**config.mk**
```make
export PLATFORM = ihp-sg13g2
export DESIGN_NAME = pupil_blob_locator_flat
export DESIGN_NICKNAME = d
export VERILOG_FILES = /design/src/rtl/img_pkg.sv /design/src/rtl/pupil_blob_locator_if.sv /design/src/rtl/raster_counter.sv /design/src/rtl/pupil_blob_locator.sv /design/src/flat_wrapper.sv
export SDC_FILE = /design/constraint.sdc
export NUM_CORES = 1
export LEC_CHECK = 0
export ABC_AREA = 1
export BUFFER_PORTS_ARGS = -buffer_cell sg13g2_buf_2
export CORE_UTILIZATION = 43
export CTS_CLUSTER_DIAMETER = 150
export DETAILED_ROUTE_END_ITERATION = 10
export MAX_ROUTING_LAYER = Metal4
export SLEW_MARGIN = 10
export SYNTH_ARGS = -nofsm -noshare
export SYNTH_HDL_FRONTEND = slang
export SYNTH_SLANG_ARGS = --single-unit
```
**constraint.sdc**
```tcl
create_clock -name clock -period 9.22 [get_ports clock]
set_input_delay 1.844 -clock clock [delete_from_list [all_inputs] [get_ports clock]]
set_output_delay 1.844 -clock clock [all_outputs]
set_load 0.01 [all_outputs]
```
**src/rtl/img_pkg.sv**
```systemverilog
// Frame geometry defaults, derived widths and the pixel classification helper
// shared by the pupil-detection blocks and their sliding_window users.
package img_pkg;

    localparam int pixel_width         = 8;
    localparam int default_data_width  = 8;
    localparam int default_line_width  = 637;
    localparam int default_frame_lines = 480;
    localparam int default_min_pixels  = 16;

    localparam int default_xw = $clog2(default_line_width);
    localparam int default_yw = $clog2(default_frame_lines);
    localparam int default_cw = $clog2(default_line_width * default_frame_lines + 1);

    typedef enum logic {
        RESULT_EMPTY,
        RESULT_FULL
    } result_state_t;

    // MSB test written as a compare so every bit of the byte is read.
    function automatic logic is_foreground(input logic [pixel_width-1:0] pixel);
        return pixel >= {1'b1, {(pixel_width-1){1'b0}}};
    endfunction

endpackage

```
**src/rtl/pupil_blob_locator_if.sv**
```systemverilog
// Pixel-stream input and held valid/ready result port of the pupil blob locator.
interface pupil_blob_locator_if import img_pkg::*; #(
    parameter int data_width = default_data_width,
    parameter int XW         = default_xw,
    parameter int YW         = default_yw,
    parameter int CW         = default_cw
);
    logic                  data_valid;
    logic [data_width-1:0] data_in;
    logic                  sof;
    logic                  result_ready;
    logic                  result_valid;
    logic                  found;
    logic [XW-1:0]         x_min;
    logic [XW-1:0]         x_max;
    logic [YW-1:0]         y_min;
    logic [YW-1:0]         y_max;
    logic [XW-1:0]         x_center;
    logic [YW-1:0]         y_center;
    logic [CW-1:0]         pixel_count;
    logic                  overrun;

    modport master (
        output data_valid, data_in, sof, result_ready,
        input  result_valid, found, x_min, x_max, y_min, y_max,
               x_center, y_center, pixel_count, overrun
    );

    modport slave (
        input  data_valid, data_in, sof, result_ready,
        output result_valid, found, x_min, x_max, y_min, y_max,
               x_center, y_center, pixel_count, overrun
    );

endinterface

```
**src/rtl/raster_counter.sv**
```systemverilog
// Raster position of the current pixel with sof resync, plus first-pixel and
// end-of-frame strobes for the pixel being presented this cycle.
module raster_counter import img_pkg::*; #(
    parameter int line_width  = default_line_width,
    parameter int frame_lines = default_frame_lines,
    parameter int XW          = $clog2(line_width),
    parameter int YW          = $clog2(frame_lines)
) (
    input  logic          clock,
    input  logic          rst_n,
    input  logic          data_valid,
    input  logic          sof,
    output logic [XW-1:0] col,
    output logic [YW-1:0] row,
    output logic          first_pixel,
    output logic          end_of_frame
);
    localparam logic [XW-1:0] last_col = XW'(line_width - 1);
    localparam logic [YW-1:0] last_row = YW'(frame_lines - 1);

    logic [XW-1:0] col_reg, col_next;
    logic [YW-1:0] row_reg, row_next;

    // The registers hold the position of the next pixel; sof overrides it.
    always_comb begin
        col          = (data_valid && sof) ? '0 : col_reg;
        row          = (data_valid && sof) ? '0 : row_reg;
        first_pixel  = data_valid && (col == '0) && (row == '0);
        end_of_frame = data_valid && (col == last_col) && (row == last_row);
        col_next     = col_reg;
        row_next     = row_reg;
        if (data_valid) begin
            if (col == last_col) begin
                col_next = '0;
                row_next = (row == last_row) ? '0 : row + 1'b1;
            end else begin
                col_next = col + 1'b1;
                row_next = row;
            end
        end
    end

    always_ff @(posedge clock or negedge rst_n) begin
        if (!rst_n) begin
            col_reg <= '0;
            row_reg <= '0;
        end else begin
            col_reg <= col_next;
            row_reg <= row_next;
        end
    end

endmodule

```
**src/rtl/pupil_blob_locator.sv**
```systemverilog
// Per-frame foreground bounding box, count and centre of a binarised pixel
// stream, presented on a held valid/ready result port with sticky overrun.
module pupil_blob_locator import img_pkg::*; #(
    parameter int data_width  = default_data_width,
    parameter int line_width  = default_line_width,
    parameter int frame_lines = default_frame_lines,
    parameter int min_pixels  = default_min_pixels
) (
    input  logic                  clock,
    input  logic                  rst_n,
    pupil_blob_locator_if.slave   bus
);
    localparam int XW = $clog2(line_width);
    localparam int YW = $clog2(frame_lines);
    localparam int CW = $clog2(line_width * frame_lines + 1);

    logic [XW-1:0] col;
    logic [YW-1:0] row;
    logic          first_pixel;
    logic          end_of_frame;

    raster_counter #(
        .line_width  (line_width),
        .frame_lines (frame_lines),
        .XW          (XW),
        .YW          (YW)
    ) u_raster (
        .clock        (clock),
        .rst_n        (rst_n),
        .data_valid   (bus.data_valid),
        .sof          (bus.sof),
        .col          (col),
        .row          (row),
        .first_pixel  (first_pixel),
        .end_of_frame (end_of_frame)
    );

    logic [XW-1:0] acc_x_min_reg, acc_x_max_reg, acc_x_min_next, acc_x_max_next;
    logic [YW-1:0] acc_y_min_reg, acc_y_max_reg, acc_y_min_next, acc_y_max_next;
    logic [CW-1:0] acc_count_reg, acc_count_next;
    logic          fg;

    // The _next values include the current pixel; the first pixel of a frame
    // starts from a cleared box so an sof resync drops the partial frame.
    always_comb begin
        fg             = bus.data_valid && is_foreground(bus.data_in[data_width-1 -: pixel_width]);
        acc_x_min_next = first_pixel ? '1 : acc_x_min_reg;
        acc_x_max_next = first_pixel ? '0 : acc_x_max_reg;
        acc_y_min_next = first_pixel ? '1 : acc_y_min_reg;
        acc_y_max_next = first_pixel ? '0 : acc_y_max_reg;
        acc_count_next = first_pixel ? '0 : acc_count_reg;
        if (fg) begin
            if (col < acc_x_min_next) acc_x_min_next = col;
            if (col > acc_x_max_next) acc_x_max_next = col;
            if (row < acc_y_min_next) acc_y_min_next = row;
            if (row > acc_y_max_next) acc_y_max_next = row;
            acc_count_next = acc_count_next + 1'b1;
        end
    end

    always_ff @(posedge clock or negedge rst_n) begin
        if (!rst_n) begin
            acc_x_min_reg <= '1;
            acc_x_max_reg <= '0;
            acc_y_min_reg <= '1;
            acc_y_max_reg <= '0;
            acc_count_reg <= '0;
        end else if (bus.data_valid) begin
            acc_x_min_reg <= end_of_frame ? '1 : acc_x_min_next;
            acc_x_max_reg <= end_of_frame ? '0 : acc_x_max_next;
            acc_y_min_reg <= end_of_frame ? '1 : acc_y_min_next;
            acc_y_max_reg <= end_of_frame ? '0 : acc_y_max_next;
            acc_count_reg <= end_of_frame ? '0 : acc_count_next;
        end
    end

    logic [XW:0]   x_sum;
    logic [YW:0]   y_sum;
    logic          found_now;
    logic          accept;
    logic          load_en;
    result_state_t state_reg;
    logic          result_valid_reg, overrun_reg, found_reg;
    logic [XW-1:0] res_x_min_reg, res_x_max_reg, res_x_center_reg;
    logic [YW-1:0] res_y_min_reg, res_y_max_reg, res_y_center_reg;
    logic [CW-1:0] res_count_reg;

    assign x_sum     = {1'b0, acc_x_min_next} + {1'b0, acc_x_max_next};
    assign y_sum     = {1'b0, acc_y_min_next} + {1'b0, acc_y_max_next};
    assign found_now = acc_count_next >= CW'(min_pixels);
    assign accept    = result_valid_reg && bus.result_ready;
    assign load_en   = end_of_frame && ((state_reg == RESULT_EMPTY) || accept);

    always_ff @(posedge clock or negedge rst_n) begin
        if (!rst_n) begin
            state_reg        <= RESULT_EMPTY;
            result_valid_reg <= 1'b0;
            overrun_reg      <= 1'b0;
            found_reg        <= 1'b0;
            res_x_min_reg    <= '0;
            res_x_max_reg    <= '0;
            res_y_min_reg    <= '0;
            res_y_max_reg    <= '0;
            res_x_center_reg <= '0;
            res_y_center_reg <= '0;
            res_count_reg    <= '0;
        end else begin
            case (state_reg)
                RESULT_EMPTY: begin
                    if (end_of_frame) begin
                        state_reg        <= RESULT_FULL;
                        result_valid_reg <= 1'b1;
                    end
                end
                RESULT_FULL: begin
                    if (end_of_frame && !accept) begin
                        overrun_reg <= 1'b1;
                    end else if (accept && !end_of_frame) begin
                        state_reg        <= RESULT_EMPTY;
                        result_valid_reg <= 1'b0;
                    end
                end
                default: state_reg <= RESULT_EMPTY;
            endcase
            if (load_en) begin
                found_reg        <= found_now;
                res_x_min_reg    <= found_now ? acc_x_min_next : '0;
                res_x_max_reg    <= found_now ? acc_x_max_next : '0;
                res_y_min_reg    <= found_now ? acc_y_min_next : '0;
                res_y_max_reg    <= found_now ? acc_y_max_next : '0;
                res_x_center_reg <= found_now ? x_sum[XW:1] : '0;
                res_y_center_reg <= found_now ? y_sum[YW:1] : '0;
                res_count_reg    <= acc_count_next;
            end
        end
    end

    assign bus.result_valid = result_valid_reg;
    assign bus.overrun      = overrun_reg;
    assign bus.found        = found_reg;
    assign bus.x_min        = res_x_min_reg;
    assign bus.x_max        = res_x_max_reg;
    assign bus.y_min        = res_y_min_reg;
    assign bus.y_max        = res_y_max_reg;
    assign bus.x_center     = res_x_center_reg;
    assign bus.y_center     = res_y_center_reg;
    assign bus.pixel_count  = res_count_reg;

endmodule
```
**src/flat_wrapper.sv**
```systemverilog
// flat-port wrapper written by rule: the top's interface ports become plain ports
module pupil_blob_locator_flat import img_pkg::*;
#(
    parameter int data_width  = default_data_width,
    parameter int line_width  = default_line_width,
    parameter int frame_lines = default_frame_lines,
    parameter int min_pixels  = default_min_pixels
)
  (clock, rst_n, bus_data_valid, bus_data_in, bus_sof, bus_result_ready, bus_result_valid, bus_found, bus_x_min, bus_x_max, bus_y_min, bus_y_max, bus_x_center, bus_y_center, bus_pixel_count, bus_overrun);
  pupil_blob_locator_if #(.data_width(data_width)) bus_i ();
  input  logic clock;
  input  logic rst_n;
  input wire logic [$bits(bus_i.data_valid)-1:0] bus_data_valid;
  input wire logic [$bits(bus_i.data_in)-1:0] bus_data_in;
  input wire logic [$bits(bus_i.sof)-1:0] bus_sof;
  input wire logic [$bits(bus_i.result_ready)-1:0] bus_result_ready;
  output wire logic [$bits(bus_i.result_valid)-1:0] bus_result_valid;
  output wire logic [$bits(bus_i.found)-1:0] bus_found;
  output wire logic [$bits(bus_i.x_min)-1:0] bus_x_min;
  output wire logic [$bits(bus_i.x_max)-1:0] bus_x_max;
  output wire logic [$bits(bus_i.y_min)-1:0] bus_y_min;
  output wire logic [$bits(bus_i.y_max)-1:0] bus_y_max;
  output wire logic [$bits(bus_i.x_center)-1:0] bus_x_center;
  output wire logic [$bits(bus_i.y_center)-1:0] bus_y_center;
  output wire logic [$bits(bus_i.pixel_count)-1:0] bus_pixel_count;
  output wire logic [$bits(bus_i.overrun)-1:0] bus_overrun;
  assign bus_i.data_valid = bus_data_valid;
  assign bus_i.data_in = bus_data_in;
  assign bus_i.sof = bus_sof;
  assign bus_i.result_ready = bus_result_ready;
  assign bus_result_valid = bus_i.result_valid;
  assign bus_found = bus_i.found;
  assign bus_x_min = bus_i.x_min;
  assign bus_x_max = bus_i.x_max;
  assign bus_y_min = bus_i.y_min;
  assign bus_y_max = bus_i.y_max;
  assign bus_x_center = bus_i.x_center;
  assign bus_y_center = bus_i.y_center;
  assign bus_pixel_count = bus_i.pixel_count;
  assign bus_overrun = bus_i.overrun;
  pupil_blob_locator #(.data_width(data_width), .line_width(line_width), .frame_lines(frame_lines), .min_pixels(min_pixels)) u_core (.clock(clock), .rst_n(rst_n), .bus(bus_i));
endmodule
```
==> impl_results.md, run 1 <==
* Static leakage at 1180 nW
* Total Nets Final at 1,264
* Max-Cap Viols at 0
* CP Data Required Time at 9470 ps
* Final wirelength at 30,100 µm
* DRC viols at 0
* Ys flop type: dfrbpq_1
* Slew headroom at 74.5%
* Total negative slack at 0 ps
* DP HPWL at 23,500 µm
* Tot Pwr at 2.09 mW
* Remaining global-route overflow at 0
* Min-delay worst type: flop to flop
* # rows at 49
* Vias in the first global route at 7,362
* Mean Syn Cell Area at 14.2 µm²
* Ports at 92
* Cts repair resizes at 0
* Post-synth top area cell: dfrbpq_1
* Die area at 50,300 µm²
* Final cycle utilization of the critical path at 56.3%
* Pins over their fanout limit at 1
* Post-Syn Nets at 1,095
* Tap cells at 0
* YS warnings at 1
* Post-DP Area at 16,100 µm²
* Startpoint Class: input port
* CP Capture Type: flop
* CP max FO at 8
* Pwr Density at 118 nW/µm²
* Failing checks: fanout limit
* Initial antenna violation count at 0
* CP peak stage delay at 490 ps
* # fillers at 2,036
* Max Fclk at 193 MHz
* Compound-Gate Fraction of Synth Area at 11.6%
* Max Root-Sink Buffers at 3
* Status: finished, violations left
* Max-slew violations at 0
* # setup viols final at 0
* Vias at 7,212
* Critical Path Most Common Cell: nand2_2
* Global-route wire length before repair at 47,200 µm
* Drt wl/cell at 24.0 µm
* Iter 0 DRT Violations at 325
* CTS Sinks at 156
* Starting Density at 44.1%
* Worst skew pair latency at 370 ps
* Via-to-Cell Ratio at 5.76
* Pin slew with the least headroom to its limit at 640 ps
* Synth top area share at 49.6%
* RSZ-0062 raised after global routing: no
* Sequential area share after synthesis at 49.6%
* H-tree depth at 5
* Skew final at 7.01 ps
* Simple-Gate Fraction of Synth Area at 27.7%
* Clock slew seen by the registers of the worst setup and hold paths at 20 ps
* Top cells by area, synth: dfrbpq_1, nand2_1, o21ai_1, nor2_1, inv_1
* Mux cell area share after synthesis at 0%
* Root buffer cell: buf_8
* Synth unique cells at 34
* CORE AREA at 34,900 µm²
* CP Class: input port to flop
* Die Wd at 224 µm
* Main combinational cell family by area after synthesis: simple AND/OR/NAND/NOR gates
* PortBufs at 84
* Design area at 17,700 µm²
* Final number of hold-violating endpoints at 0
* RD Place Congestion at 0.603
* Overall Global Routing Usage at 11.0%
* Share of layout cells above drive strength 1 at 15.2%
* Worst IR drop on VDD at 0.00414 V
* Area delta synth->final at 14.6%
* Setup bufs post-CTS at 0
* CTS buffer count at 49
* Ant diodes at 0
* Pin count of the biggest net entering global routing at 17
* Mapped Area at 15,400 µm²
* XOR/XNOR Fraction of Synth Area at 2.35%
* Antenna Nets Post-Route at 0
* Die Ht at 224 µm
* 1st-pass router iterations at 5
* Synth Instances at 1,082
* Hold buffer count at CTS at 0
* CP arrival at 5440 ps
* Worst path slowest cell: nor2b_1
* Synthesis-stage register bit count at 156
* CTS tree: built
* Fin crit period at 5190 ps
==> where the power goes <==
part           internal (mW)  switching (mW)
registers              0.994          0.0157
logic                  0.113           0.223
clock network          0.515           0.228
==> logic make-up (layout without fill, tap and decap cells) <==
logic type             after synthesis  after routing
AO/OA/AOI/OAI                      192            192
XOR/XNOR                            25             25
buffers and inverters              175            346
flip-flops                         156            156
AND/OR/NAND/NOR                    534            534
==> layout by cell type, fill, tap and decap left out, types with 4 or more instances in the layout <==
master,n
nand2_1,240
dfrbpq_1,156
nor2_1,150
inv_1,128
o21ai_1,123
buf_2,84
buf_1,74
a21oi_1,48
nand3_1,38
nand2_2,33
buf_8,33
xnor2_1,21
a22oi_1,17
buf_16,16
nand2b_1,15
nor3_1,14
nor2b_1,12
inv_2,9
nor2_2,9
nand4_1,7
and2_1,7
xor2_1,4
nand3b_1,4
==> critical path, delay by kind of cell <==
kind	cells	cell delay [ps]
buffers and inverters	6	530
AND/OR/NAND/NOR	22	2330
AO/OA/AOI/OAI	3	510
XOR/XNOR	1	200
==> layer usage <==
| metal | wire (µm) | global-route usage, % | vias to the layer above |
|---|---|---|---|
| Metal2 | 15900 | 19.5 | 3208 |
| Metal4 | 698 | 0.0433 | 0 |
| Metal5 | 0 | - | - |
| Metal1 | - | - | 3887 |
| Metal3 | 13500 | 12.8 | 117 |
==> path summary, 6_finish.rpt <==
path | from | endpoint | slack [ps] | depth (start not counted)
max in group asynchronous | rst_n | u_core.bus.x_max[0] | 5890 | 8
min in group asynchronous | rst_n | u_core.state_reg | 1700 | 1
max | bus_data_valid | u_core.bus.x_center[9] | 4030 | 32
min reg2reg | u_core.bus.overrun | u_core.bus.overrun | 290 | 1
max reg2reg | u_core.u_raster.col_reg[8] | u_core.bus.x_center[9] | 5640 | 29
min | u_core.bus.overrun | u_core.bus.overrun | 290 | 1
==> through the flow <==
step	std cells	setup slack, ps	hold slack (ps)	util, %
6_report	1253	4030	287	50.5
5_1_grt	1253	3650	297	50.5
4_1_cts	1253	4050	284	50.5
3_5_place_dp	1200	3700	277	46.2
3_3_place_gp	1200	3740	275	46.2
2_1_floorplan	1082	4930	283	-
==> synth_stat cells (2+ instances only) <==
cell / number
buf_16: 2
buf_2: 5
buf_1: 12
and2_1: 7
o21ai_1: 123
nand3_1: 38
nor2_1: 150
inv_1: 124
buf_8: 6
buf_4: 14
dfrbpq_1: 156
a21oi_1: 48
nand4_1: 7
nand2_1: 240
nand3b_1: 4
nand2b_1: 15
nor2b_1: 12
a21o_1: 2
nand2_2: 33
xnor2_1: 21
inv_2: 9
a22oi_1: 17
xor2_1: 4
nor3_1: 14
nor2b_2: 2
nor2_2: 9
==> cell type report <==
type                    instances  area [µm²]  share of cell area (%)
clock buffers                  49        1500                    8.52
clock inverters                 4        21.8                   0.123
inverters                     135         769                    4.36
multi-input cells             751        6420                    36.3
flip-flops and latches        156        7640                    43.3
repair buffers                158        1300                    7.36
(Power assumes the default switching activity.)
==> run 2, diff against run 1 <==
- ABC_AREA: 1 -> 0
- clock period: 9.22 -> 5.22 ns (I/O delays scaled with it)
==> run 2 against run 1 <==
Against the previous run: the run still ends with fanout limit unresolved; total power up 67%; sequential cell count did not move; setup slack worse by 3000 ps; synthesized area up 14%; clock power rose by 79%; critical path depth fell by 15; via count up 23%; core utilization fell by 0.93 points; cell area up 11%; final cell count increased by 7.6%; hold slack lost 18 ps; clock skew up 0.68 ps; critical path type unchanged; critical endpoint is now u_core.bus.x_center[7].
==> impl_results.md, run 2 <==
* Status: finished, violations left
* Post-DP Area at 18,100 µm² (+12%)
* Synth top area share at 43.7% (-5.9 points)
* Via-to-Cell Ratio at 6.59 (+14%)
* PortBufs at 84 (unchanged)
* Ports at 92 (unchanged)
* Ant diodes at 0 (unchanged)
* Vias in the first global route at 8,922 (+21%)
* Final worst setup slack at 1040 ps (-2990 ps)
* Fin crit period at 4180 ps
* CTS Sinks at 156 (unchanged)
* CTS tree: built
* Startpoint Class: input port
* Pins over their fanout limit at 1 (unchanged)
* Worst skew pair latency at 370 ps (about the same)
* # setup viols final at 0 (unchanged)
* CORE AREA at 39,500 µm² (+13%)
* Total negative slack at 0 ps (unchanged)
* Synth Instances at 1,219 (+13%)
* 1st-pass router iterations at 4 (-1)
* Vias at 8,878 (+23%)
* Die Wd at 237 µm (+5.5%)
* Synthesis-stage register bit count at 156 (unchanged)
* Sequential area share after synthesis at 43.7% (-5.9 points)
* Share of layout cells above drive strength 1 at 10.8% (-4.4 points)
* Post-Syn Nets at 1,232 (+13%)
* Starting Density at 44.3% (+0.16 points)
* Setup slack at placement at 705 ps (-3000 ps)
* Pin count of the biggest net entering global routing at 17 (unchanged)
* Tot Pwr at 3.50 mW (+67%)
* Failing checks: fanout limit
* Final number of hold-violating endpoints at 0 (unchanged)
* Iter 0 DRT Violations at 604 (+86%)
* Die area at 56,000 µm² (+11%)
* Antenna Nets Post-Route at 0 (unchanged)
* Total Nets Final at 1,359 (+7.5%)
* CP Class: input port to flop
* Top cells by area, synth: dfrbpq_1, o21ai_1, nand2_1, buf_1, a21oi_1
* YS warnings at 1 (unchanged)
* Die Ht at 237 µm (+5.5%)
* Pin slew with the least headroom to its limit at 528 ps (-112 ps)
* Root buffer cell: buf_8
* Final wirelength at 37,500 µm (+25%)
* Post-synth top area cell: dfrbpq_1
* Overall Global Routing Usage at 12.2% (+1.3 points)
* Final cycle utilization of the critical path at 80.1%
* DRC viols at 0 (unchanged)
* CP Capture Type: flop
* Layout Utilization at 49.6% (-0.93 points)
* Synth unique cells at 34 (unchanged)
* # fillers at 2,292 (+13%)
* RSZ-0062 raised after global routing: no
* Setup bufs post-CTS at 0 (unchanged)
* Worst IR drop on VDD at 0.00435 V (+5.3%)
* Min-delay worst type: flop to flop
* H-tree depth at 5 (unchanged)
* Hold buffer count at CTS at 0 (unchanged)
* DP HPWL at 28,600 µm (+22%)
* Initial antenna violation count at 0 (unchanged)
* Max Fclk at 239 MHz
* Max-slew violations at 0 (unchanged)
* Design area at 19,600 µm² (+11%)
* Clock slew seen by the registers of the worst setup and hold paths at 30 ps (about the same)
* Most common cell after layout, fill and taps aside: nand2_1
* Most used standard cell by instance count after synthesis: nand2_1
* Remaining global-route overflow at 0 (unchanged)
* Cts repair resizes at 0 (unchanged)
* Slew headroom at 79.0% (+4.5 points)
* Pwr Density at 178 nW/µm² (+51%)
* Synth cell count leaders: nand2_1, o21ai_1, dfrbpq_1
* CP max FO at 8 (unchanged)
* Drt wl/cell at 27.8 µm (+16%)
* CP arrival at 4430 ps (-1010 ps)
* Max-Cap Viols at 0 (unchanged)
* Area delta synth->final at 12.0%
* Commonest cells after routing, fill and taps aside: nand2_1, o21ai_1, dfrbpq_1, buf_1, buf_2
* Max Root-Sink Buffers at 3 (unchanged)
* Mean Syn Cell Area at 14.4 µm² (+0.80%)
* # rows at 52 (+6.1%)
* Skew final at 7.69 ps (+0.684 ps)
* CP Data Required Time at 5470 ps (-4000 ps)
* Mapped Area at 17,500 µm² (+14%)
* RD Place Congestion at 0.634 (+5.2%)
* CTS buffer count at 49 (unchanged)
* Static leakage at 1360 nW (+15%)
* Global-route wire length before repair at 59,400 µm (+26%)
* Tap cells at 0 (unchanged)
* Ys flop type: dfrbpq_1
run 2: area by class of cell:
cell class | count | area, µm² | share of cell area (%)
inverters | 72 | 392 | 2.00
flip-flops and latches | 156 | 7640 | 39.0
clock buffers | 49 | 1500 | 7.67
repair buffers | 194 | 1560 | 7.96
multi-input cells | 873 | 8480 | 43.3
clock inverters | 4 | 21.8 | 0.111
run 2: critical path, stage by stage:
cell and delay, ps:
buf_2 110, buf_1 200, buf_1 160, o21ai_1 270, a21oi_2 230, buf_1 200, nor3_1 80, a221oi_1 410
mux2_1 290, o21ai_1 100, a221oi_1 310, o21ai_1 210, a221oi_1 220, nor4_2 100, o21ai_1 200, a221oi_1 140
or3_1 150
run 2: per-stage QoR:
step | hold WS, ps | instances
final | 269 | 1348
after floorplan | 245 | 1219
after global placement | 248 | 1295
after detailed placement | 257 | 1295
after CTS | 266 | 1348
after global routing | 288 | 1348
run 2: cell families (layout without fill, tap and decap cells):
kind of cell | after synthesis | in the layout | synth area share (%)
flip-flops | 156 | 156 | 43.7
AO/OA/AOI/OAI | 341 | 341 | 19.6
AND/OR/NAND/NOR | 466 | 466 | 22.9
buffers and inverters | 190 | 319 | 7.85
multiplexers | 21 | 21 | 2.18
XOR/XNOR | 45 | 45 | 3.73
run 2: where the power goes:
group          switching [mW]  total (mW)  internal (mW)
logic                   0.278       0.434          0.156
clock network           0.416        1.33          0.910
registers              0.0487        1.74           1.69
total                   0.742        3.50           2.75
run 2: final timing paths:
kind,from,end,slack [ps],cells after the start
max in group asynchronous,rst_n,u_core.bus.y_min[4],3100,6
max reg2reg,u_core.u_raster.row_reg[6],u_core.bus.x_center[7],1480,15
min reg2reg,u_core.state_reg,u_core.bus.result_valid,270,1
max,bus_data_valid,u_core.bus.x_center[7],1040,17
min in group asynchronous,rst_n,u_core.bus.pixel_count[5],910,1
min,u_core.state_reg,u_core.bus.result_valid,270,1
run 2: metal layers:
layer   track usage [%]  vias to the layer above  wire [µm]
Metal1                -                     4533          -
Metal2             21.8                     4117      19300
Metal3             14.3                      228      17000
Metal4            0.124                        0       1260
Metal5                -                        -          0
==> run 3, diff against run 2 <==
- clock period: 5.22 -> 3.3 ns (I/O delays scaled with it)
==> run 3 against run 2 <==
Against the previous run: the run still ends with fanout limit unresolved; die area did not move; routed wire length up 2.1%; setup slack got worse by 800 ps; via count increased by 4.7%; combinational power is 76% higher; hold slack worse by 7.4 ps; sequential power increased by 58%; final cell count rose by 8.3%; critical path type unchanged; highest routed layer unchanged.
==> impl_results.md, run 3 (synthesis results as in run 2) <==
* CP Capture Type: flop
* CP arrival at 3310 ps (-1120 ps)
* Skew final at 7.16 ps (-0.530 ps)
* Multi-input logic area at 8490 µm² (about the same)
* H-tree depth at 5 (unchanged)
* Die Ht at 237 µm (unchanged)
* Slew headroom at 84.5% (+5.5 points)
* Die Wd at 237 µm (unchanged)
* Ports at 92 (unchanged)
* Clock slew seen by the registers of the worst setup and hold paths at 30 ps (about the same)
* Post-Layout Cell Count at 1,460 (+8.3%)
* Placed cells at 1,404 (+8.4%)
* CP startpoint: bus_data_valid
* CP Class: input port to flop
* Overall Global Routing Usage at 12.5% (+0.28 points)
* Commonest cells after routing, fill and taps aside: nand2_1, buf_1, o21ai_1, dfrbpq_1, buf_2
* # setup viols final at 0 (unchanged)
* # rows at 52 (unchanged)
* RR Endpoint: u_core.bus.x_center[8]
* Fin crit period at 3060 ps
* CP Capture Point: u_core.bus.x_center[8]
* Remaining global-route overflow at 0 (unchanged)
* Max Root-Sink Buffers at 3 (unchanged)
* Max-slew violations at 0 (unchanged)
* Via-to-Cell Ratio at 6.37 (-3.3%)
* Die area at 56,000 µm² (unchanged)
* Pin count of the biggest net entering global routing at 17 (unchanged)
* Pin slew with the least headroom to its limit at 389 ps (-139 ps)
* 1st-pass router iterations at 4 (unchanged)
* Vias in the first global route at 9,284 (+4.1%)
* Static leakage at 1300 nW (-4.0%)
* Ant diodes at 0 (unchanged)
* Worst skew pair latency at 370 ps (about the same)
* Starting Density at 44.3% (unchanged)
* Final wirelength at 38,300 µm (+2.1%)
* Pwr Density at 273 nW/µm² (+53%)
* RSZ-0062 raised after global routing: no
* Antenna Nets Post-Route at 0 (unchanged)
* Tap cells at 0 (unchanged)
* Root buffer cell: buf_8
* PortBufs at 84 (unchanged)
* Pins over their fanout limit at 1 (unchanged)
* CTS buffer count at 49 (unchanged)
* Reg area at 7640 µm² (unchanged)
* Worst hold slack at 262 ps (-7.42 ps)
* WL Metal3 at 17,500 µm (+2.9%)
* Hold buffer count at CTS at 0 (unchanged)
* Final cycle utilization of the critical path at 92.8%
* Final number of hold-violating endpoints at 0 (unchanged)
* Global-route wire length before repair at 60,800 µm (+2.5%)
* Tot Pwr at 5.61 mW (+60%)
* Failing checks: fanout limit
* Min-delay worst type: flop to flop
* Design area at 20,500 µm² (+4.8%)
* Length in cells of the worst reg-to-reg path at 17 (+2)
* Startpoint Class: input port
* Total Nets Final at 1,471 (+8.2%)
* Area delta synth->final at 17.4%
* Initial antenna violation count at 0 (unchanged)
* Layout Utilization at 52.0% (+2.4 points)
* Vias at 9,294 (+4.7%)
* CP Data Required Time at 3540 ps (-1930 ps)
* Max Fclk at 326 MHz
* FF-to-FF Start: u_core.u_raster.col_reg[1]
* CTS tree: built
* DRC viols at 0 (unchanged)
* Status: finished, violations left
* CTS Sinks at 156 (unchanged)
* Worst IR drop on VDD at 0.00997 V (+130%)
* Max-Cap Viols at 0 (unchanged)
* RD Place Congestion at 0.641 (+1.1%)
* Iter 0 DRT Violations at 579 (-4.1%)
* Post-DP Area at 19,000 µm² (+5.0%)
* Share of layout cells above drive strength 1 at 11.7% (+0.88 points)
* DP HPWL at 29,600 µm (+3.6%)
* CORE AREA at 39,500 µm² (unchanged)
* R2r setup slk at 330 ps (-1150 ps)
* # fillers at 2,281 (-0.48%)
* Drt wl/cell at 26.3 µm (-5.7%)
* CP max FO at 6 (-2)
* Wire length on Metal4 at 1550 µm (+23%)
* WL Metal2 at 19,300 µm (about the same)
run 3: cell count changes in the layout (fill, tap and decap cells not counted):
cell / previous run / this run
a21oi_1: 61 / 60
a21oi_2: 3 / 4
buf_8: 33 / 36
buf_2: 84 / 100
buf_4: 0 / 5
buf_1: 110 / 198
run 3: worst max-delay path, cell delays in order:
cell and delay, ps:
buf_2 80, buf_1 110, inv_1 50, nor4_1 240
a21oi_2 210, a221oi_1 220, nor3_1 100, nor4_1 240
buf_2 150, o21ai_1 80, a221oi_1 190, o21ai_1 160
a221oi_1 210, nor4_2 100, o21ai_1 190, buf_1 130
a21o_1 110, nand3_1 70
run 3: layout make-up:
class	instances	share of cell area, %
inverter	72	1.91
clock buffer	49	7.32
timing repair buffer	306	12.1
clock inverter	4	0.106
multi-input combinational	873	41.3
sequential	156	37.2
run 3: how the worst min path moves through the flow:
stage | start | to | cells past startpoint
floorplan | u_core.state_reg | u_core.bus.result_valid | 1
global placement | u_core.state_reg | u_core.bus.result_valid | 1
detailed placement | u_core.state_reg | u_core.bus.result_valid | 1
CTS | u_core.state_reg | u_core.bus.result_valid | 1
global route | u_core.state_reg | u_core.bus.result_valid | 1
finish | u_core.state_reg | u_core.bus.result_valid | 1
run 3: what timing repair did:
item	4_1_cts	5_1_grt
gates resized for setup	0	1
endpoints found under the setup margin	0	3
setup buffers	0	3
run 3: layer usage:
layer / GRT usage, % / vias to the layer above / part of all wire (%)
Metal5: - / - / 0
Metal4: 0.0388 / 0 / 4.0
Metal3: 14.9 / 256 / 46
Metal2: 22.0 / 4276 / 50
Metal1: - / 4762 / -
run 3: power by group:
group | internal [mW] | switching [mW] | total [mW]
clock network | 1.44 | 0.660 | 2.10
registers | 2.67 | 0.0763 | 2.75
logic | 0.305 | 0.459 | 0.764
total | 4.41 | 1.20 | 5.61
run 3: stage by stage:
stage                     setup TNS, ps  worst slack [ps]
after global placement             -326             -80.4
after detailed placement           -676              -144
final                                 0               237
after global routing                  0              16.8
after CTS                             0               231
after floorplan                       0               182
